### src/rtl/result_frame_tx.sv
// ---------------------------------------------------------------------------
// result_frame_tx
//
// Transmit side of the accelerator's 8-bit byte interface. Result pairs
// (channel 0 / channel 1) coming out of the last layer are captured into a
// frame buffer, one pair per conv output position. When N_POS pairs have
// been captured, the frame is streamed out over a valid/ready byte
// handshake as:
//
//   HEADER, LEN = (2*N_POS) mod 256, payload[0 .. 2*N_POS-1], CHECKSUM
//
// The payload order is ch0,ch1 of position 0, then position 1, and so on.
// CHECKSUM is the 8-bit modular sum of the payload bytes only.
// The checksum is accumulated while pairs are captured, so it is ready
// the moment the payload has been sent.
//
// Ports
//   clk         in   1  clock
//   reset       in   1  synchronous, active-high reset (priority over all)
//   ena         in   1  global enable; 0 freezes all state and outputs
//   in_valid    in   1  result pair present this cycle
//   in_data_0   in   8  channel-0 result
//   in_data_1   in   8  channel-1 result
//   tx_ready    in   1  host accepts tx_data this cycle
//   tx_data     out  8  current frame byte
//   tx_valid    out  1  tx_data valid
//   tx_last     out  1  high with the checksum byte
//   busy        out  1  high while a frame is being sent
//   frame_done  out  1  one-cycle pulse after the checksum byte is accepted
//   overrun     out  1  sticky: a pair arrived while a frame was being sent
// ---------------------------------------------------------------------------
module result_frame_tx #(
  parameter int          N_POS  = 36,
  parameter logic [7:0]  HEADER = 8'hA5
) (
  input  logic       clk,
  input  logic       reset,
  input  logic       ena,
  input  logic       in_valid,
  input  logic [7:0] in_data_0,
  input  logic [7:0] in_data_1,
  input  logic       tx_ready,
  output logic [7:0] tx_data,
  output logic       tx_valid,
  output logic       tx_last,
  output logic       busy,
  output logic       frame_done,
  output logic       overrun
);

  localparam int N_BYTES = 2 * N_POS;
  localparam int PTR_W   = (N_POS > 1) ? $clog2(N_POS) : 1;
  localparam int IDX_W   = $clog2(N_BYTES);

  localparam logic [7:0]       LEN_BYTE = 8'(N_BYTES % 256);
  localparam logic [PTR_W-1:0] LAST_PTR = PTR_W'(N_POS - 1);
  localparam logic [PTR_W-1:0] PTR_ONE  = PTR_W'(1);
  localparam logic [IDX_W-1:0] LAST_IDX = IDX_W'(N_BYTES - 1);
  localparam logic [IDX_W-1:0] IDX_ONE  = IDX_W'(1);

  typedef enum logic [2:0] {
    S_COLLECT,
    S_SEND_HDR,
    S_SEND_LEN,
    S_SEND_DATA,
    S_SEND_CSUM
  } state_t;

  // -------------------------------------------------------------------------
  // Registers
  // -------------------------------------------------------------------------
  state_t           r_state;
  logic [PTR_W-1:0] r_wr_ptr;       // next pair position to capture
  logic [IDX_W-1:0] r_rd_idx;       // next payload byte to send
  logic [7:0]       r_csum;         // running payload sum
  logic             r_overrun;
  logic             r_frame_done;
  logic [7:0]       r_buf [N_BYTES];

  // -------------------------------------------------------------------------
  // Combinational signals
  // -------------------------------------------------------------------------
  state_t           w_state_next;
  logic             w_capture;      // pair written into the buffer this cycle
  logic             w_accept;       // byte handshake completes this cycle
  logic             w_csum_accept;  // checksum byte handshake this cycle
  logic             w_data_accept;  // payload byte handshake this cycle
  logic [IDX_W-1:0] w_wr_idx_lo;    // buffer slot for channel 0
  logic [IDX_W-1:0] w_wr_idx_hi;    // buffer slot for channel 1

  // Pair p lands at bytes 2p and 2p+1.
  assign w_wr_idx_lo = IDX_W'({r_wr_ptr, 1'b0});
  assign w_wr_idx_hi = IDX_W'({r_wr_ptr, 1'b1});

  // -------------------------------------------------------------------------
  // State register
  // -------------------------------------------------------------------------
  // NOTE: clocked state uses non-blocking assignments so every register
  // samples the pre-edge values of its neighbours, whatever the block order.
  always_ff @(posedge clk) begin
    if (reset) begin
      r_state <= S_COLLECT;
    end else if (ena) begin
      r_state <= w_state_next;
    end
  end

  // -------------------------------------------------------------------------
  // Next-state and output decode
  // -------------------------------------------------------------------------
  // The byte outputs are decoded from registered state only, so they hold
  // stable for as long as the state holds (tx_ready low or ena low).
  // NOTE: every signal written here gets a default first; a path that left
  // one unassigned would infer a latch.
  always_comb begin
    w_state_next = r_state;
    w_capture    = 1'b0;
    tx_data      = 8'h00;
    tx_valid     = 1'b0;
    tx_last      = 1'b0;
    busy         = 1'b0;

    unique case (r_state)
      S_COLLECT: begin
        w_capture = in_valid;
        if (in_valid && (r_wr_ptr == LAST_PTR)) begin
          w_state_next = S_SEND_HDR;
        end
      end

      S_SEND_HDR: begin
        tx_data  = HEADER;
        tx_valid = 1'b1;
        busy     = 1'b1;
        if (tx_ready) begin
          w_state_next = S_SEND_LEN;
        end
      end

      S_SEND_LEN: begin
        tx_data  = LEN_BYTE;
        tx_valid = 1'b1;
        busy     = 1'b1;
        if (tx_ready) begin
          w_state_next = S_SEND_DATA;
        end
      end

      S_SEND_DATA: begin
        tx_data  = r_buf[r_rd_idx];
        tx_valid = 1'b1;
        busy     = 1'b1;
        if (tx_ready && (r_rd_idx == LAST_IDX)) begin
          w_state_next = S_SEND_CSUM;
        end
      end

      S_SEND_CSUM: begin
        tx_data  = r_csum;
        tx_valid = 1'b1;
        tx_last  = 1'b1;
        busy     = 1'b1;
        if (tx_ready) begin
          w_state_next = S_COLLECT;
        end
      end

      default: begin
        w_state_next = S_COLLECT;
      end
    endcase
  end

  assign w_accept      = tx_valid & tx_ready;
  assign w_data_accept = w_accept & (r_state == S_SEND_DATA);
  assign w_csum_accept = w_accept & (r_state == S_SEND_CSUM);

  // -------------------------------------------------------------------------
  // Datapath: pointers, checksum, status flags
  // -------------------------------------------------------------------------
  always_ff @(posedge clk) begin
    if (reset) begin
      r_wr_ptr     <= '0;
      r_rd_idx     <= '0;
      r_csum       <= '0;
      r_overrun    <= 1'b0;
      r_frame_done <= 1'b0;
    end else if (ena) begin
      r_frame_done <= w_csum_accept;

      // Any pair offered outside COLLECT is dropped, including one that
      // coincides with the checksum handshake.
      if (in_valid && (r_state != S_COLLECT)) begin
        r_overrun <= 1'b1;
      end

      if (w_capture) begin
        r_csum   <= r_csum + in_data_0 + in_data_1;
        r_wr_ptr <= (r_wr_ptr == LAST_PTR) ? '0 : r_wr_ptr + PTR_ONE;
      end

      // Wrap to 0 on the last payload byte so the next frame starts clean.
      if (w_data_accept) begin
        r_rd_idx <= (r_rd_idx == LAST_IDX) ? '0 : r_rd_idx + IDX_ONE;
      end

      // Capture only happens in COLLECT, so this never races the add above.
      if (w_csum_accept) begin
        r_csum <= '0;
      end
    end
  end

  // -------------------------------------------------------------------------
  // Frame buffer
  // -------------------------------------------------------------------------
  // NOTE: the buffer has no reset; every byte is written before it is read,
  // so leaving it out keeps it a plain register file.
  always_ff @(posedge clk) begin
    if (ena && w_capture) begin
      r_buf[w_wr_idx_lo] <= in_data_0;
      r_buf[w_wr_idx_hi] <= in_data_1;
    end
  end

  assign frame_done = r_frame_done;
  assign overrun    = r_overrun;

endmodule
### config.mk
export PLATFORM = ihp-sg13g2
export DESIGN_NAME = result_frame_tx
export DESIGN_NICKNAME = d
export VERILOG_FILES = /design/src/rtl/result_frame_tx.sv
export SDC_FILE = /design/constraint.sdc
export NUM_CORES = 1
export LEC_CHECK = 0
export ABC_AREA = 1
export BUFFER_PORTS_ARGS = -buffer_cell sg13g2_buf_2
export CORE_UTILIZATION = 25
export CTS_CLUSTER_SIZE = 7
export DETAILED_ROUTE_END_ITERATION = 10
export MAX_ROUTING_LAYER = Metal4
export SETUP_SLACK_MARGIN = 0.3
export SLEW_MARGIN = 20
export SYNTH_ARGS = -nofsm -noshare
export SYNTH_HDL_FRONTEND = slang
export SYNTH_SLANG_ARGS = --single-unit
### constraint.sdc
create_clock -name clk -period 1.55 [get_ports clk]
set_clock_uncertainty 0.2 [all_clocks]
set_input_delay 0.0775 -clock clk [delete_from_list [all_inputs] [get_ports clk]]
set_output_delay 0.0775 -clock clk [all_outputs]
set_load 0.005 [all_outputs]
== Word level (Yosys, flattened, before mapping) ==
Memories as Yosys holds them, arrays and structs flattened. A register that Yosys moved wholly into a read port is not among the register bits.
Index checks and enable logic that the tools add are counted.
Cells by class
  mux-type cells: 18
  bitwise gates (word level): 3
  reduce and logical (&&, ||, !) cells: 13
  equality and inequality tests: 11
  add/subtract/negate cells: 4
Operators by type and width (count)
  case mux 8 bit (4 select lines): 1
  two-way mux 7 bit: 3
  adder 8 bit: 2
  two-way mux 8 bit: 2
  two-way mux 3 bit: 5
  case mux 3 bit (5 select lines): 1
  != test 2 bit, second input constant: 5
  AND reduction 2 bit: 4
  adder 7 x 1 -> 7 bit, second input constant: 1
  == test 7 bit, second input constant: 1
  adder 6 x 1 -> 6 bit, second input constant: 1
  == test 3 x 2 -> 1 bit, second input constant: 2
  == test 6 bit, second input constant: 1
  two-way mux 6 bit: 1
  AND reduction 6 bit: 1
  two-way mux 1 bit: 5
  logical AND 1 bit: 4
  OR reduction 4 bit: 1
  AND 1 bit: 3
  == test 3 x 1 -> 1 bit, second input constant: 1
  == test 3 bit, second input constant: 1
  zero test 3 bit: 1
  nonzero test 3 bit: 1
  nonzero test 2 bit: 1
Storage, ports and cells
  input port bits: 21
  memories: 1
  bits in registers: 26
  memory bits (writable): 576
  output and inout port bits: 13
  word-level logic and storage cells: 56
Memories
  r_buf: depth 72, width 8, rd ports 1, clocked after memory_dff 1, write ports 2, line 78  | logic [7:0] r_buf [N_BYTES];

== Longest topological paths before layout ==
  word-level depth: 8
  depth in mapped cells: 18
  mapped depth without buffers: 17

== Worst setup path before layout ==
Ideal clock, no wire load.
  path kind: register -> register
  from: register r_state[0]
  to: memory r_buf[54][4]
  arrival time: 1.205 ns
  slack: 0.017 ns
  path buffers: 4
  cell stages (with the launch flop): 15
  clock period less this slack: 1.533 ns
  path through: dfrbpq_1 -> inv_1 -> nand2_1 -> nor2_1 -> inv_1 -> nor2_2 -> inv_4 -> nor2b_2 -> buf_4 -> and2_1 -> buf_4 -> nand2_1 -> buf_4 -> buf_8 -> o21ai_1
RTL lines
  start, declared: line 72  | state_t r_state;
  start signal, assigned: line 104  | r_state <= w_state_next;
  end, declared: line 78

==> metrics.md <==
| Metric | Value |
|---|---|
| CTS tree | `built` |
| Layout filler cell count | `13.46k` |
| Area of the multi-input gates | `about 0.021 mm2` |
| Initial antenna violation count | `0` |
| Core Area | `0.2178 mm2` |
| Yosys cell types | `34` |
| Clk Latency, worst-skew pair | `350 ps` |
| Sequential power share | `between 50% and 60%` |
| CP endpoint kind | `primary output` |
| Final min period | `2425 ps` |
| Root Buffer | `buf_16` |
| ANT cells | `0` |
| Max-fanout violation count | `1` |
| Slew headroom | `a little under nine tenths` |
| Net load switching power | `just over 7 mW` |
| Post-synthesis sequential area ratio | `54.31%` |
| Worst slew pin tran | `357.6 ps` |
| Setup ws final | `-874.6 ps` |
| Port bufs | `33` |
| Peak supply drop | `about 0.035 V` |
| CP Launch Type | `register` |
| GRT Util Overall | `8.831%` |
| Number of vias per cell | `5.658` |
| Status | `finished, violations left` |
| Crit path DAT | `2150 ps` |
| DRC | `0` |
| Clock network power share | `between 30% and 40%` |
| Internal power | `34.23 mW` |
| WL per Instance | `26.81 um` |
| Post-route cell area | `0.07844 mm2` |
| Initial Utilization | `25.22%` |
| Setup-failing EPs final | `399` |
| Clk slew on worst S/H paths | `20 ps` |
| CP Max Fanout | `8` |
| Post-layout net count | `4842` |
| Logic pwr share | `7.6%` |
| First-pass GRT wire length | `192100 um` |
| Placed instance count | `4558` |
| Routed via count | `between 20k and 30k` |
| First DRT Iteration DRCs | `1559` |
| Reg area | `0.02984 mm2` |
| Synthesized area | `between 0.05 and 0.06 mm2` |
| Ys flop type | `dfrbpq_1` |
| Worst Hold Class | `primary input to register` |
| Antenna Nets Post-Route | `0` |
| Chip Width | `slightly above 500 um` |
| Sw Share | `17.44%` |
| Die Y | `just over 500 um` |
| Fmax | `412.4 MHz` |
| Tightest hold margin | `-2.463 ps` |
| Crit Path Category | `register to primary output` |
| Unrepaired setup endpoints after global routing | `yes` |
| Routed WL | `129600 um` |
| Synthesis-to-finish area growth | `42.79%` |
| Syn. warnings | `1` |
| Clock net sink count | `609` |
| Cells after Synth | `~3.4k` |
| Final hold violation count | `1` |
| Worst slack, placed | `-654.7 ps` |
| Cell Count, Final, Fillers Out | `4833` |
| Vias in the first global route | `around 27k` |
| Inserted Clock Buffers | `104` |
| Io pins | `34` |
| Leak | `9344 nW` |
| Fraction of layout cells with a size suffix above 1 | `20.55%` |
| Sum of negative setup slack | `-21930 ps` |
| Final-report max-slew violation count | `0` |
| Area after DPL | `0.06544 mm2` |
| Max-capacitance violation count | `0` |
| Clk buf depth | `3` |
| Yosys reg bits | `609` |
| TritonRoute pass-1 iters | `5` |
| Crit path required time | `~1300 ps` |
| Violated checks | `negative hold slack, max-fanout violations, negative setup slack` |
| GR Overflow Total | `0` |
| Dpl hpwl | `just over 90000 um` |
| Row cnt | `approximately 120` |
| Total number of tap cells | `0` |
| Final period util | `156.4%` |
| Syn avg cell area | `roughly 16 um2` |
| Largest net degree at the start of global routing | `17` |
| Pwr Density | `528.7 mW/mm2` |
| Overall die area | `~0.25 mm2` |
| RD Place Congestion | `0.5850` |
| H-tree depth | `4` |
[synthesized netlist by cell type, types with 5 or more instances]
master	number	area, um2
a21o_1	12	152.4
a21oi_1	259	2350
a221oi_1	45	653.2
a22oi_1	14	151.9
and2_1	7	63.50
and3_1	5	63.50
buf_1	141	1023
buf_2	75	680.4
buf_4	107	1553
buf_8	30	707.6
dfrbpq_1	609	29830
inv_1	156	849.1
mux2_1	5	90.72
nand2_1	763	5538
nand2_2	15	163.3
nand2b_1	133	1207
nand3_1	214	1941
nand3b_1	11	139.7
nor2_1	40	290.3
nor2b_1	5	45.36
nor3_1	38	344.7
o21ai_1	727	6595
xnor2_1	9	130.6
xor2_1	8	116.1
[cell type report]
| type | count | area share, % |
|---|---|---|
| Sequential cell | 609 | 38.04 |
| Timing Repair Buffer | 1014 | 21.42 |
| Clock buffer | 118 | 6.580 |
| Tie cell | 609 | 5.634 |
| Multi-Input combinational cell | 2321 | 27.08 |
| Inverter | 162 | 1.244 |
[cells by family after synthesis]
logic type                after synthesis  share of synthesized area (%)
xor gates and xnor gates               17                         0.4492
muxes                                   5                         0.1651
AOI/OAI and AO/OA                    1059                          18.08
DFF                                   609                          54.31
buffers and inverters                 516                          8.951
and+or+nand+nor                      1240                          18.03
other                                   1                        0.01321
[worst paths after layout]
path / startpoint / endpoint / slack [ps] / cells after the start
hold reg to reg: r_buf[33][6] / r_buf[33][6] / 80 / 2
hold / removal: in_data_1[1] / r_csum[1] / -2 / 6
setup / recovery: register / tx_data[4] / -870 / 18
setup reg to reg: r_state[0] / r_buf[44][0] / -140 / 14
[power groups by stage]
stage,Combinational (mW),Clock [mW],Sequential (mW)
3_5_place_dp,2.70,0,22.7
5_1_grt,3.46,16.4,22.6
6_report,3.15,15.8,22.5
3_3_place_gp,2.64,0,22.7
4_1_cts,2.91,15.8,22.6
2_1_floorplan,1.61,0,22.6
[per-stage QoR]
| step | hold WS (ps) | power, mW | utilization [%] |
|---|---|---|---|
| 6_report | -2.463 | 41.48 | 36.01 |
| 5_1_grt | -4.455 | 42.49 | 36.01 |
| 4_1_cts | -60.20 | 41.31 | 34.67 |
| 3_5_place_dp | 79.44 | 25.41 | 30.04 |
| 3_3_place_gp | 73.28 | 25.34 | 30.04 |
| 2_1_floorplan | -0.2492 | 24.22 | - |
[flip-flops by register name, summed over array words and instances (netlist names), named ones only]
| name | flops |
|---|---|
| frame_done | 1 |
| r_state | 3 |
| r_wr_ptr | 6 |
| overrun | 1 |
| r_buf | 576 |
| r_csum | 8 |
| r_rd_idx | 7 |
[timing repair]
| action | 4_1_cts | 5_1_grt |
|---|---|---|
| hold buffers | 21 | 1 |
| resized for setup | 343 | 289 |
| hold endpoints to repair | 116 | 11 |
| setup buffers | 83 | 53 |
| pin swaps | 60 | 75 |
| endpoints found under the setup margin | 618 | 619 |
[per-layer routing]
metal,vias to the layer above,wire [um],GRT usage (%)
Metal1,14180,-,-
Metal2,12540,67320,15.04
Metal3,624,58060,10.88
Metal4,0,4210,0.09126
Metal5,-,0,-
[placed cells by master, fill, tap and decap left out, types with 11 or more instances in the layout]
master and instances:
buf_16 247, nand3_1 214, nand2_2 249, o21ai_1 727, dlygate4sd3_1 21, a21oi_2 20
inv_1 145, nand2_1 529, tiehi 609, a21oi_1 241, nor3_2 14, a22oi_1 14
nor3_1 26, buf_4 54, nand3b_1 11, nor2_1 34, dfrbpq_1 605, a21o_1 12
a221oi_1 45, buf_1 435, nand2b_1 132, buf_8 212, buf_2 163
[critical path: stages (launching register included)]
cell and delay (ps):
dfrbpq_1 180, buf_8 100, inv_16 40, buf_16 70, buf_16 70, buf_16 60
buf_1 80, nand2b_1 70, nand3_1 50, nand3_1 130, nand3_1 110, buf_4 110
nand3_1 140, nand3_1 80, buf_4 110, a21oi_2 70, o21ai_1 160, o21ai_1 80
buf_2 90
(Power assumes the default switching activity.)
